### src/rtl/ws2811_serializer_if.sv
// Signal bundle between the WS2811 serializer, the LED controller and the frame sequencer.
// The master modport is the serializer's view; the slave modport is the surrounding system's view.
interface ws2811_serializer_if;
  logic       start;
  logic [7:0] red;
  logic [7:0] green;
  logic [7:0] blue;
  logic [7:0] ledindex;
  logic       dout;
  logic       busy;
  logic       frame_done;

  modport master (
    input  start, red, green, blue,
    output ledindex, dout, busy, frame_done
  );

  modport slave (
    output start, red, green, blue,
    input  ledindex, dout, busy, frame_done
  );
endinterface

### src/rtl/ws2811_serializer.sv
// WS2811 single-wire serializer: walks ledindex through the strip and emits 24-bit pulse-width coded words.
// Optional macro WS2811_GRB_ORDER_EN loads words as G,R,B instead of the default R,G,B.
module ws2811_serializer #(
  parameter int NUM_LEDS     = 50,
  parameter int BIT_CYCLES   = 63,
  parameter int T0H_CYCLES   = 13,
  parameter int T1H_CYCLES   = 30,
  parameter int RESET_CYCLES = 2500
) (
  input  logic                 clk,
  input  logic                 reset,
  ws2811_serializer_if.master  bus
);

  localparam int CW = (BIT_CYCLES > 2) ? $clog2(BIT_CYCLES) : 2;
  localparam int RW = (RESET_CYCLES > 1) ? $clog2(RESET_CYCLES) : 1;

  localparam logic [CW-1:0] BIT_LAST = CW'(BIT_CYCLES - 1);
  localparam logic [CW-1:0] T0H      = CW'(T0H_CYCLES);
  localparam logic [CW-1:0] T1H      = CW'(T1H_CYCLES);
  localparam logic [CW-1:0] PRIME_LAST = CW'(1);
  localparam logic [RW-1:0] RST_LAST = RW'(RESET_CYCLES - 1);
  localparam logic [7:0]    LED_LAST = 8'(NUM_LEDS - 1);

  typedef enum logic [1:0] {
    IDLE,
    PRIME,
    SHIFT,
    LATCH
  } state_t;

  state_t        state_q, state_d;
  logic [CW-1:0] cyc_q, cyc_d;
  logic [4:0]    bit_q, bit_d;
  logic [7:0]    led_q, led_d;
  logic [7:0]    idx_q, idx_d;
  logic [23:0]   sh_q, sh_d;
  logic [RW-1:0] rcnt_q, rcnt_d;
  logic          dout_q, dout_d;
  logic          busy_q, busy_d;
  logic          done_q, done_d;

  logic [23:0]   load_word;
  logic [CW-1:0] cyc_inc;
  logic [CW-1:0] high_len;
  logic [7:0]    led_next;

`ifdef WS2811_GRB_ORDER_EN
  assign load_word = {bus.green, bus.red, bus.blue};
`else
  assign load_word = {bus.red, bus.green, bus.blue};
`endif

  assign cyc_inc  = cyc_q + CW'(1);
  assign high_len = sh_q[23] ? T1H : T0H;
  assign led_next = led_q + 8'd1;

  // dout_d always describes the cycle about to start, so the line itself stays a bare flop.
  always_comb begin
    state_d = state_q;
    cyc_d   = cyc_q;
    bit_d   = bit_q;
    led_d   = led_q;
    idx_d   = idx_q;
    sh_d    = sh_q;
    rcnt_d  = rcnt_q;
    dout_d  = 1'b0;
    busy_d  = busy_q;
    done_d  = 1'b0;

    case (state_q)
      IDLE: begin
        busy_d = 1'b0;
        if (bus.start) begin
          state_d = PRIME;
          busy_d  = 1'b1;
          cyc_d   = '0;
          idx_d   = 8'd0;
        end
      end

      PRIME: begin
        if (cyc_q == PRIME_LAST) begin
          state_d = SHIFT;
          cyc_d   = '0;
          bit_d   = 5'd0;
          led_d   = 8'd0;
          sh_d    = load_word;
          idx_d   = (LED_LAST == 8'd0) ? 8'd0 : 8'd1;
          dout_d  = 1'b1;
        end else begin
          cyc_d = cyc_inc;
        end
      end

      SHIFT: begin
        if (cyc_q == BIT_LAST) begin
          cyc_d = '0;
          if (bit_q == 5'd23) begin
            if (led_q == LED_LAST) begin
              state_d = LATCH;
              rcnt_d  = '0;
            end else begin
              // New LED starts here: its data was prefetched, and the next index goes out now.
              led_d  = led_next;
              bit_d  = 5'd0;
              sh_d   = load_word;
              idx_d  = (led_next == LED_LAST) ? 8'd0 : led_q + 8'd2;
              dout_d = 1'b1;
            end
          end else begin
            bit_d  = bit_q + 5'd1;
            sh_d   = {sh_q[22:0], 1'b0};
            dout_d = 1'b1;
          end
        end else begin
          cyc_d  = cyc_inc;
          dout_d = (cyc_inc < high_len);
        end
      end

      LATCH: begin
        if (rcnt_q == RST_LAST) begin
          state_d = IDLE;
          rcnt_d  = '0;
          busy_d  = 1'b0;
          done_d  = 1'b1;
        end else begin
          rcnt_d = rcnt_q + RW'(1);
        end
      end

      default: begin
        state_d = IDLE;
        busy_d  = 1'b0;
      end
    endcase
  end

  always_ff @(posedge clk) begin
    if (reset) begin
      state_q <= IDLE;
      cyc_q   <= '0;
      bit_q   <= 5'd0;
      led_q   <= 8'd0;
      idx_q   <= 8'd0;
      sh_q    <= 24'd0;
      rcnt_q  <= '0;
      dout_q  <= 1'b0;
      busy_q  <= 1'b0;
      done_q  <= 1'b0;
    end else begin
      state_q <= state_d;
      cyc_q   <= cyc_d;
      bit_q   <= bit_d;
      led_q   <= led_d;
      idx_q   <= idx_d;
      sh_q    <= sh_d;
      rcnt_q  <= rcnt_d;
      dout_q  <= dout_d;
      busy_q  <= busy_d;
      done_q  <= done_d;
    end
  end

  assign bus.ledindex   = idx_q;
  assign bus.dout       = dout_q;
  assign bus.busy       = busy_q;
  assign bus.frame_done = done_q;

endmodule

### src/flat_wrapper.sv
// flat-port wrapper written by rule: the top's interface ports become plain ports
module ws2811_serializer_flat 
#(
  parameter int NUM_LEDS     = 50,
  parameter int BIT_CYCLES   = 63,
  parameter int T0H_CYCLES   = 13,
  parameter int T1H_CYCLES   = 30,
  parameter int RESET_CYCLES = 2500
)
  (clk, reset, bus_start, bus_red, bus_green, bus_blue, bus_ledindex, bus_dout, bus_busy, bus_frame_done);
  ws2811_serializer_if bus_i ();
  input  logic clk;
  input  logic reset;
  input wire logic [$bits(bus_i.start)-1:0] bus_start;
  input wire logic [$bits(bus_i.red)-1:0] bus_red;
  input wire logic [$bits(bus_i.green)-1:0] bus_green;
  input wire logic [$bits(bus_i.blue)-1:0] bus_blue;
  output wire logic [$bits(bus_i.ledindex)-1:0] bus_ledindex;
  output wire logic [$bits(bus_i.dout)-1:0] bus_dout;
  output wire logic [$bits(bus_i.busy)-1:0] bus_busy;
  output wire logic [$bits(bus_i.frame_done)-1:0] bus_frame_done;
  assign bus_i.start = bus_start;
  assign bus_i.red = bus_red;
  assign bus_i.green = bus_green;
  assign bus_i.blue = bus_blue;
  assign bus_ledindex = bus_i.ledindex;
  assign bus_dout = bus_i.dout;
  assign bus_busy = bus_i.busy;
  assign bus_frame_done = bus_i.frame_done;
  ws2811_serializer #(.NUM_LEDS(NUM_LEDS), .BIT_CYCLES(BIT_CYCLES), .T0H_CYCLES(T0H_CYCLES), .T1H_CYCLES(T1H_CYCLES), .RESET_CYCLES(RESET_CYCLES)) u_core (.clk(clk), .reset(reset), .bus(bus_i));
endmodule
### config.mk
export PLATFORM = ihp-sg13g2
export DESIGN_NAME = ws2811_serializer_flat
export DESIGN_NICKNAME = d
export VERILOG_FILES = /design/src/rtl/ws2811_serializer_if.sv /design/src/rtl/ws2811_serializer.sv /design/src/flat_wrapper.sv
export SDC_FILE = /design/constraint.sdc
export NUM_CORES = 1
export LEC_CHECK = 0
export ABC_AREA = 1
export BUFFER_PORTS_ARGS = -buffer_cell sg13g2_buf_2
export CORE_ASPECT_RATIO = 0.7
export CORE_UTILIZATION = 50
export CTS_BUF_LIST = sg13g2_buf_16
export DETAILED_ROUTE_END_ITERATION = 10
export PLACE_DENSITY_LB_ADDON = 0.1
export SLEW_MARGIN = 10
export SYNTH_ARGS = -nofsm -noshare
export SYNTH_HDL_FRONTEND = slang
export SYNTH_SLANG_ARGS = --single-unit
### constraint.sdc
create_clock -name clk -period 1.5 [get_ports clk]
set_clock_uncertainty 0.05 [all_clocks]
set_input_delay 0.075 -clock clk [delete_from_list [all_inputs] [get_ports clk]]
set_output_delay 0.075 -clock clk [all_outputs]
set_load 0.03 [all_outputs]
======== After elaboration in Yosys (flattened, before gate mapping) ========
Index checks and enable logic that the tools add are counted.
word-level totals
  bits of input ports ..................... 27
  logic and storage cells ................. 95
  output and inout bits ................... 11
  bits in registers ....................... 68
cells by class
  order comparisons ....................... 1
  reduce and logical (&&, ||, !) cells .... 13
  equal/unequal tests ..................... 17
  add/subtract/negate cells ............... 5
  mux-type cells .......................... 48
  bitwise operators ....................... 1
operators by type and width
  kind                     count
  $mux W24                 4
  $mux W8                  10
  $mux W12                 4
  $pmux W24 S2             1
  $mux W5                  5
  $pmux W12 S2             1
  $pmux W8 S3              1
  $mux W6                  3
  $pmux W6 S3              1
  $eq A8 B6 Y1 const B     2
  $pmux W8 S2              1
  $add A12 B1 Y12 const B  1
  $eq A12 B12 Y1 const B   1
  $mux W2                  6
  $reduce_and A6 Y1        2
  $ne A2 B1 Y1 const B     5
  $pmux W5 S2              1
  $add A8 B1 Y8 const B    1
  $add A8 B2 Y8 const B    1
  $pmux W2 S4              1
  $reduce_and A4 Y1        2
  $mux W1                  7
  $add A6 B1 Y6 const B    1
  $eq A6 B1 Y1 const B     1
  16 further kinds         22

======== Depth between registers and ports, before layout ========
Gate-level depths: netlist of the first run.
  depth after elaboration ................. 7
  gate-level depth with buffers ........... 13
  mapped depth without buffers ............ 11

======== Worst setup path before layout of the first run ========
No wires, ideal clock.
  path type ............................... flip-flop to flip-flop
  start point ............................. register u_core.cyc_q[4]
  end point ............................... register u_core.sh_q[20]
  library setup time ...................... 0.116 ns
  path slack .............................. 0.333 ns
  period minus slack after synthesis ...... 1.167 ns
  path buffers ............................ 3
  arrival ................................. 1.001 ns
  cell stages (with the launch flop) ...... 13
  data required time ...................... 1.334 ns
  cell sequence ........................... dfrbpq_1 > buf_8 > nand2_2 > nor2_2 > nand2_2 > nand2_2 > nand2_1 > nand2_2 > nand2_2 > buf_8 > buf_16 > a21oi_1 > and2_1
on the way
  word-level cells in the longest chain between the ends .. 3
  elaborated cells on any way between the ends .. 5
  classes of those cells .................. eq/ne: 4; reduce/logical: 1
RTL lines
  item                                                 line                                              source
  start, declared                                      ws2811_serializer.sv:33                           logic [CW-1:0] cyc_q, cyc_d;
  start signal, assigned                               ws2811_serializer.sv:154                          cyc_q <= cyc_d;
  $eq A6 B1 Y1 / $eq A6 B6 Y1 (equally long branches)  ws2811_serializer.sv:83, ws2811_serializer.sv:97
  $ne A2 B1 Y1 (no line)                               n/a
  $reduce_and A4 Y1 (no line) (*)                      n/a
  end signal, assigned                                 ws2811_serializer.sv:147                          sh_q <= 24'd0;
  end signal, assigned                                 ws2811_serializer.sv:158                          sh_q <= sh_d;
  end, declared                                        ws2811_serializer.sv:37                           logic [23:0] sh_q, sh_d;
Mark *: on every way between the ends. The rest lies on a longest branch, timed or not.
A chain may end at the register's enable or synchronous reset.

======== Worst setup path in the final report of the first run ========
  start point ............................. register u_core.led_q[1]
  end point ............................... register u_core.rcnt_q[8]
on the way
  word-level cells in the longest chain between the ends .. 3
RTL lines
  item                         line                      source
  start, declared              ws2811_serializer.sv:35   logic [7:0] led_q, led_d;
  start signal, assigned       ws2811_serializer.sv:156  led_q <= led_d;
  $eq A8 B6 Y1                 ws2811_serializer.sv:100  if (led_q == LED_LAST) begin
  $ne A2 B1 Y1 (no line)       n/a
  $reduce_and A4 Y1 (no line)  n/a
  end signal, assigned         ws2811_serializer.sv:159  rcnt_q <= rcnt_d;
  end, declared                ws2811_serializer.sv:38   logic [RW-1:0] rcnt_q, rcnt_d;
No other way between the ends.

==> impl_metrics.json, run 1 <==
{
  "status": "complete, but fails checks",
  "violations": "max-fanout violations",
  "hold_depth": 3,
  "clk_path_buf_depth": 2,
  "synthTopCellsByCount": "91 x nor2_1, 72 x a21oi_1, 68 x dfrbpq_1",
  "fin_ws_ps": 122.4,
  "ios": 38,
  "holdBufCountCts": 0,
  "remaining_drc_errors": 0,
  "vias": 3454,
  "finalSetupTns_ps": 0,
  "grt_pass1_wl_um": 20160,
  "grt_max_degree": 17,
  "hold_viol_final": 0,
  "die-area_um2": 24860,
  "die_h_um": 137.3,
  "final_nets": 683,
  "cts.sinks": 68,
  "reg2regPathDepth": 12,
  "numCtsBuffers": 17,
  "taps": 0,
  "grt_overflow_total": 0,
  "gp_congestion": 0.4684,
  "syn-instance-count": 516,
  "synthTopCellsByArea": "dfrbpq_1 45%, nor2_1 8.8%, a21oi_1 8.7%",
  "htreeDepth": 4,
  "wirelength_um": 12320,
  "mappedNetlistArea_um2": 7470,
  "area_delta_synth_final_pct": 21.25,
  "drive_gt1_frac": 0.2117,
  "grtUsagemetal2": 0.1667,
  "r2r_setup_slack_ps": 120,
  "fin_crit_ps": 1378,
  "drtIter0Drc": 150,
  "use_metal3": 0.1134,
  "min-delay-path-class": "in -> reg",
  "cts_root_buffer": "buf_16",
  "fp-row-count": 26,
  "slew_viol_final": 0,
  "powerDensity_nw_per_um2": 908.7,
  "maxSlewHeadroom": 0.9199,
  "cts_tree": "done",
  "p_leak_nw": 374.0,
  "min_period_over_period": 0.9184,
  "critical_path_peak_fanout": 7,
  "synth_area_per_cell_um2": 14.48,
  "grt_use_metal4": 0.0005389,
  "tightest_slew_ps": 200.7,
  "synth_seq_cells": 68,
  "clock_latency_ps": 210,
  "ir_worst_vdd_uv": 19400,
  "drv_fanout": 1,
  "max_freq_mhz": 725.9,
  "cp-start-kind": "flop",
  "ys.warnings.count": 1,
  "drv_cap": 0,
  "arrival_ps": 1410,
  "rsz0062_at_grt": "false",
  "start_util": 0.5226,
  "core_um2": 14290,
  "wl_per_cell_um": 18.49,
  "die_x_um": 181.1,
  "post-cts-setup-buffers": 0,
  "dp_hpwl_um": 9583,
  "synth_top_area_frac": 0.4460,
  "crit_path_end_kind": "flop",
  "synth.distinct_cells": 31,
  "antenna_found_initial": 0,
  "drt_first_pass_iters": 4,
  "synth-seq-area-share": 0.4460,
  "path_clk_slew_ps": 20,
  "port_buffers": 37,
  "diodes": 0,
  "yosysMostFrequentCell": "nor2_1",
  "gr-usage-all-layers": 0.06871,
  "busiest_layer": "Metal2",
  "required_ps": 1530,
  "grt_pass1_vias": 3582,
  "synth_top_flop_cell": "dfrbpq_1",
  "vias_per_cell": 5.186,
  "worst-setup-path-type": "reg -> reg",
  "post-place-ws_ps": 94.68,
  "synth_top_area_cell": "dfrbpq_1",
  "setup_violations": 0,
  "detail-route-antenna-nets": 0
}
[kinds of logic (layout without fill, tap and decap cells)]
logic type      after synthesis  after routing  synth area share
other cells                   1             68         0.0009716
xor+xnor                      5              5          0.009716
compound gates               98             98            0.1214
buf+inv                      64            147           0.09400
flops                        68             68            0.4460
simple gates                280            280            0.3279
[layout make-up]
class / count / area (um2)
clock buffers: 17 / 771.1
clock inverters: 12 / 65.32
fillers: 773 / 5236
inverters: 41 / 264.9
multi-input cells: 383 / 3429
flip-flops and latches: 68 / 3333
tie cells: 68 / 493.5
repair buffers: 77 / 700.4
[sequential cells by signal (all words and copies together) (netlist names)]
register	cells
u_core.sh_q	24
u_core.rcnt_q	12
u_core.bus.ledindex	8
u_core.led_q	8
u_core.cyc_q	6
u_core.bit_q	5
u_core.state_q	2
u_core.bus.busy	1
u_core.bus.dout	1
u_core.bus.frame_done	1
[layout by cell type (no fill, tap or decap), types with 17 or more instances in the layout]
master and n:
nor2_2 29, nor2b_1 35, buf_2 47, nand2_2 18
tiehi 68, a21oi_1 72, o21ai_1 22, nor2_1 91
dfrbpq_1 67, inv_1 42, buf_1 26, nand2_1 51
buf_16 17
[what timing repair did]
item / in CTS / in global routing
setup endpoints to repair: 0 / 7
resized for setup: 0 / 4
hold endpoints to repair: 0 / 0
[final timing paths]
path                                      start               end
worst max-delay path            u_core.led_q[1]  u_core.rcnt_q[8]
worst min-delay path                bus_blue[0]    u_core.sh_q[0]
worst max register to register  u_core.led_q[1]  u_core.rcnt_q[8]
worst min register to register  u_core.bus.busy   u_core.bus.busy
[power breakdown]
group          internal [W]  switching [W]  total, W
combinational       0.00105        0.00166   0.00271
clock               0.00166       0.000654   0.00231
sequential          0.00306       0.000150   0.00321
[critical path: stages, from the launching register on]
cell and delay (ps):
dfrbpq_1 210, inv_2 50, nand2_2 60, nor2_1 70, nand2_1 90, nand2_2 70, nand2_2 90, nor2_2 180
buf_2 160, nand2_1 50, inv_1 50, nor2_1 40, nor3_2 80
[stage by stage]
step | cell area, um2 | power (W) | cells | hold slack, ps | util
after floorplan | 7956 | 0.005706 | 583 | 134.9 | -
after global placement | 8214 | 0.005881 | 637 | 237.6 | 0.5746
after detailed placement | 8214 | 0.005916 | 637 | 236.4 | 0.5746
after CTS | 9050 | 0.008275 | 666 | 18.05 | 0.6332
after global routing | 9057 | 0.008676 | 666 | 17.65 | 0.6337
final | 9057 | 0.008230 | 666 | 24.36 | 0.6337
[layer usage]
metal   part of all wire  vias to the layer above  wire (um)
Metal1                 -                     1937          -
Metal2              0.53                     1470       6559
Metal5                 0                        -          0
Metal4             0.014                        0        173
Metal3              0.45                       47       5582
Power figures use the tool's default switching activity.
==> run 2, diff against run 1 <==
Settings changed: ABC_AREA 1 to not set, CELL_PAD_IN_SITES_DETAIL_PLACEMENT set to 1, CELL_PAD_IN_SITES_GLOBAL_PLACEMENT set to 1, CORE_UTILIZATION 50 to 48.
==> run 2 against run 1 <==
  * The flow still finishes with violations (max-fanout violations)
  * Area after synthesis increased by 3.8%
  * Routed wire length increased by 41%
  * Power decreased by 36%
  * Flip-flop and latch count unchanged
==> impl_metrics.json, run 2 <==
{
  "status": "complete, but fails checks",
  "violations": "max-fanout violations",
  "syn-instance-count": 495,
  "hold_viol_final": 0,
  "worstPathCellList": "nor3_1 -> nand4_1 -> buf_4 -> o21ai_1 -> buf_4 -> buf_2 -> a21oi_1 -> nor3_1",
  "powerDensity_nw_per_um2": 537.1,
  "grt_pass1_vias": 4277,
  "synth_top_area_cell": "dfrbpq_1",
  "finalSetupTns_ps": 0,
  "drv_fanout": 1,
  "die-area_um2": 26410,
  "drive_gt1_frac": 0.1393,
  "mostFrequentLayoutCells": "79 x buf_1, 70 x nor3_1, 68 x tiehi, 65 x dfrbpq_1, 63 x a21oi_1",
  "ys.warnings.count": 1,
  "fp-row-count": 27,
  "min-delay-path-class": "in -> reg",
  "synth_top_flop_cell": "dfrbpq_1",
  "arrival_ps": 1470,
  "remaining_drc_errors": 0,
  "path_clk_slew_ps": 20,
  "die_h_um": 141.3,
  "routed.top_layer": "Metal4",
  "gr-usage-all-layers": 0.09083,
  "fin_hold_ws_ps": 85.75,
  "cp-start-kind": "flop",
  "r2r-start": "u_core.led_q[2]",
  "min_period_over_period": 0.9626,
  "port_buffers": 37,
  "cts.sinks": 68,
  "cts_tree": "done",
  "largest_reg_flops": 24,
  "cts_root_buffer": "buf_16",
  "drt_first_pass_iters": 4,
  "core_um2": 15430,
  "clk_path_buf_depth": 2,
  "detail-route-antenna-nets": 0,
  "fin_crit_ps": 1444,
  "ios": 38,
  "hp-start": "bus_blue[4]",
  "maxSlewHeadroom": 0.9130,
  "startpoint": "u_core.led_q[2]",
  "max_freq_mhz": 692.6,
  "wirelength_um": 17360,
  "wl_per_cell_um": 25.72,
  "crit_path_end_kind": "flop",
  "htreeDepth": 4,
  "final_cells": 675,
  "grt_max_degree": 17,
  "gp_congestion": 0.4681,
  "mostFrequentLayoutCell": "buf_1",
  "mappedNetlistArea_um2": 7751,
  "slowest_delay_ps": 190,
  "regMostFlops": "u_core.sh_q",
  "start_util": 0.5023,
  "area_delta_synth_final_pct": 25.61,
  "wl_metal3_um": 7473,
  "numCtsBuffers": 17,
  "slew_viol_final": 0,
  "synth_seq_cells": 68,
  "fill_cells": 1057,
  "power_w": 0.005229,
  "diodes": 0,
  "synth_area_per_cell_um2": 15.66,
  "worst-setup-path-type": "reg -> reg",
  "grt_pass1_wl_um": 27600,
  "die_x_um": 186.9,
  "metal4_length_um": 380,
  "clock_latency_ps": 210,
  "drtIter0Drc": 273,
  "synth-seq-area-share": 0.4298,
  "dp_hpwl_um": 12630,
  "required_ps": 1520,
  "cp_slowest_cell": "dfrbpq_1",
  "vias": 4044,
  "ir_worst_vdd_uv": 13150,
  "place_inst": 630,
  "critical_path_peak_fanout": 8,
  "synth_top_area_frac": 0.4298,
  "taps": 0,
  "synthTopCellsByArea": "dfrbpq_1 43%, mux2_1 8.4%, nor3_1 8.3%",
  "yosysMostFrequentCell": "nor3_1",
  "setup_violations": 0,
  "p_leak_nw": 338.3,
  "antenna_found_initial": 0,
  "drv_cap": 0,
  "synth.distinct_cells": 36,
  "post-route-util": 0.6309,
  "top_regs": "u_core.sh_q (24), u_core.rcnt_q (12)",
  "tightest_slew_ps": 218.2,
  "metal2_length_um": 9503,
  "final_nets": 692,
  "vias_per_cell": 5.991,
  "synthTopCellsByCount": "71 x nor3_1, 68 x dfrbpq_1, 65 x a21oi_1",
  "grt_overflow_total": 0
}
[run 2: cell count changes after synthesis, moves of 13 or more]
cell,change
buf_1,+16
nor2_1,-76
buf_2,+15
nand3_1,+13
nand2_2,-18
mux2_1,+36
nand2_1,-29
nor2_2,-28
nor2b_1,-19
nor3_1,+56
[run 2: power by group]
group	internal, W	switching, W
combinational	0.000138	0.000184
sequential	0.00253	0.0000253
clock	0.00166	0.000695
[run 2: area by class of cell]
cell class	count	area, um2	share of cell area
multi-input combinational	352	3727	0.3828
sequential	68	3337	0.3427
timing repair buffer	140	1245	0.1278
clock buffer	17	771.1	0.07920
tie	68	493.5	0.05069
inverter	18	97.98	0.01006
clock inverter	12	65.32	0.006709
[run 2: through the flow]
stage	cell area (um2)	worst slack (ps)
finish	9736	56.14
global route	9736	-38.45
CTS	9538	21.75
detailed placement	8664	8.795
global placement	8664	55.78
floorplan	8237	196.2
[run 2: final timing paths]
check,to,depth (start not counted),slack [ps]
setup / recovery,u_core.sh_q[14],8,60
hold / removal,u_core.sh_q[4],4,90
setup reg to reg,u_core.sh_q[14],8,60
hold reg to reg,u_core.bus.busy,2,240
[run 2: layer usage]
| metal | vias up | track usage |
|---|---|---|
| Metal1 | 2084 | - |
| Metal2 | 1889 | 0.2250 |
| Metal3 | 71 | 0.1463 |
| Metal4 | 0 | 0 |
| Metal5 | - | 0 |
[run 2: cell families after synthesis]
kind of cell / share of synthesized area
AND/OR/NAND/NOR: 0.2460
AO/OA/AOI/OAI: 0.1287
buffers and inverters: 0.09223
flip-flops: 0.4298
multiplexers: 0.08919
XOR/XNOR: 0.01311
other: 0.0009364
[run 2: worst max-delay path, delay by kind of cell (launching register included)]
kind	cells	cell delay [ps]
buffers and inverters	3	410
AO/OA/AOI/OAI	2	220
flip-flops	1	190
AND/OR/NAND/NOR	3	440
[run 2: repair_timing]
| action | 4_1_cts | 5_1_grt |
|---|---|---|
| pin swaps | 2 | 10 |
| gates resized for setup | 0 | 23 |
| cloned | 0 | 0 |
| setup buffers | 2 | 14 |
| setup endpoints to repair | 4 | 44 |
| endpoints found under the hold margin | 1 | 0 |
| hold buffers | 1 | 0 |
==> run 3, diff against run 2 <==
Settings changed: CELL_PAD_IN_SITES_DETAIL_PLACEMENT 1 to not set, CELL_PAD_IN_SITES_GLOBAL_PLACEMENT 1 to not set, CORE_UTILIZATION 48 to 50, GPL_TIMING_DRIVEN set to 0.
==> run 3 against run 2 <==
  * The run still ends with max-fanout violations unresolved
  * Fmax is 0.50% higher
  * Cell count is 2.5% higher
  * Critical path depth is 2 higher
  * Non-clock buffer count is 17 higher
  * Utilization is 5.8 points higher
  * First-iteration DRC count is 16% higher
  * Flip-flop and latch count stayed put
  * Highest routed layer is now Metal5
==> impl_metrics.json, run 3 (synthesis gave the netlist of run 2 again) <==
{
  "status": "complete, but fails checks",
  "violations": "max-fanout violations",
  "htreeDepth": 4,
  "critical_path_peak_fanout": 8,
  "remaining_drc_errors": 0,
  "grt_pass1_vias": 4109,
  "arrival_ps": 1470,
  "die_x_um": 183.8,
  "clk_path_buf_depth": 2,
  "cp-start-kind": "flop",
  "ir_worst_vdd_uv": 7918,
  "max_freq_mhz": 696.0,
  "post-place-ws_ps": -510.0,
  "hold_viol_final": 0,
  "drv_fanout": 1,
  "wl_per_cell_um": 24.00,
  "metal2_length_um": 8710,
  "drt_first_pass_iters": 4,
  "min-delay-path-class": "in -> reg",
  "startpoint": "u_core.state_q[0]",
  "metal4_length_um": 382,
  "clock_latency_ps": 210,
  "r2r-start": "u_core.state_q[0]",
  "antenna_found_initial": 0,
  "slew_viol_final": 0,
  "min_period_over_period": 0.9578,
  "reg2regPathDepth": 10,
  "vias": 4104,
  "final_nets": 709,
  "die-area_um2": 25580,
  "fp-row-count": 27,
  "largest_reg_flops": 24,
  "core_um2": 15140,
  "detail-route-antenna-nets": 0,
  "ios": 38,
  "fin_hold_ws_ps": 13.85,
  "drv_cap": 0,
  "regMostFlops": "u_core.sh_q",
  "port_buffers": 37,
  "setup_violations": 0,
  "worst-setup-path-type": "reg -> reg",
  "p_leak_nw": 370.1,
  "endpoint": "u_core.led_q[3]",
  "routed.top_layer": "Metal5",
  "dp_hpwl_um": 11750,
  "required_ps": 1530,
  "fill_cells": 737,
  "vias_per_cell": 5.931,
  "die_h_um": 139.2,
  "drtIter0Drc": 316,
  "drive_gt1_frac": 0.2341,
  "place_inst": 630,
  "gr-usage-all-layers": 0.08697,
  "mostFrequentLayoutCell": "tiehi",
  "powerDensity_nw_per_um2": 503.9,
  "fin_area_um2": 10430,
  "start_util": 0.5120,
  "final_cells": 692,
  "wirelength_um": 16610,
  "r2r_setup_slack_ps": 60,
  "top_regs": "u_core.sh_q (24), u_core.rcnt_q (12)",
  "reg2reg_to": "u_core.led_q[3]",
  "mostFrequentLayoutCells": "68 x tiehi, 63 x dfrbpq_1, 61 x buf_2, 60 x buf_1, 55 x a21oi_1",
  "tightest_slew_ps": 244.1,
  "area_delta_synth_final_pct": 34.60,
  "power_w": 0.005257,
  "path_clk_slew_ps": 20,
  "dpl_cell_area_um2": 8798,
  "crit_path_end_kind": "flop",
  "fin_ws_ps": 63.27,
  "cts_tree": "done",
  "grt_max_degree": 17,
  "maxSlewHeadroom": 0.9027,
  "grt_overflow_total": 0,
  "wl_metal3_um": 7504,
  "gp_congestion": 0.4639,
  "fin_crit_ps": 1437,
  "taps": 0,
  "cts_root_buffer": "buf_16",
  "numCtsBuffers": 17,
  "grt_pass1_wl_um": 25680,
  "cts.sinks": 68,
  "diodes": 0
}
[run 3: worst min path at each step]
stage	from	endpoint	cells after the start
after floorplan	bus_blue[0]	u_core.sh_q[0]	2
after global placement	bus_blue[0]	u_core.sh_q[0]	3
after detailed placement	bus_blue[0]	u_core.sh_q[0]	3
after CTS	bus_blue[0]	u_core.sh_q[0]	3
after global routing	bus_blue[0]	u_core.sh_q[0]	3
final	bus_blue[0]	u_core.sh_q[0]	3
[run 3: layout make-up]
class / instances / area (um2) / area share
buffer: 54 / 671.3 / 0.06435
clock buffer: 17 / 771.1 / 0.07391
clock inverter: 12 / 65.32 / 0.006261
inverter: 18 / 97.98 / 0.009391
multi-input combinational: 352 / 3919 / 0.3757
sequential: 68 / 3340 / 0.3202
tie: 68 / 493.5 / 0.04730
timing repair buffer: 103 / 1074 / 0.1030
[run 3: repair_timing]
item / CTS / global route
setup buffers: 12 / 23
endpoints found under the setup margin: 51 / 49
hold buffers: 0 / 0
gates resized for setup: 45 / 57
pin swaps: 11 / 22
endpoints found under the hold margin: 0 / 0
[run 3: stage by stage]
| stage | utilization | setup TNS (ps) |
|---|---|---|
| finish | 0.6892 | 0 |
| CTS | 0.6570 | 0 |
| global route | 0.6892 | -11.42 |
| floorplan | - | 0 |
| detailed placement | 0.5812 | -12120 |
| global placement | 0.5663 | -460.3 |
[run 3: per-layer routing]
layer / vias to the layer above / track usage
Metal1: 2126 / -
Metal2: 1885 / 0.2056
Metal3: 91 / 0.1480
Metal4: 2 / 0
Metal5: - / 0
[run 3: report_power, final]
| group | total [W] | internal, W | switching (W) |
|---|---|---|---|
| clock | 0.00234 | 0.00166 | 0.000681 |
| sequential | 0.00255 | 0.00253 | 0.0000190 |
| combinational | 0.000371 | 0.000165 | 0.000205 |
| total | 0.00526 | 0.00435 | 0.000905 |
[run 3: worst max-delay path, cell delays in order, from the launching register on]
cell	delay (ps)
dfrbpq_1	160
buf_2	80
buf_8	80
nand2b_1	100
buf_8	90
nor3_2	160
nand3_1	150
buf_2	120
buf_8	90
or3_1	160
a21oi_2	60
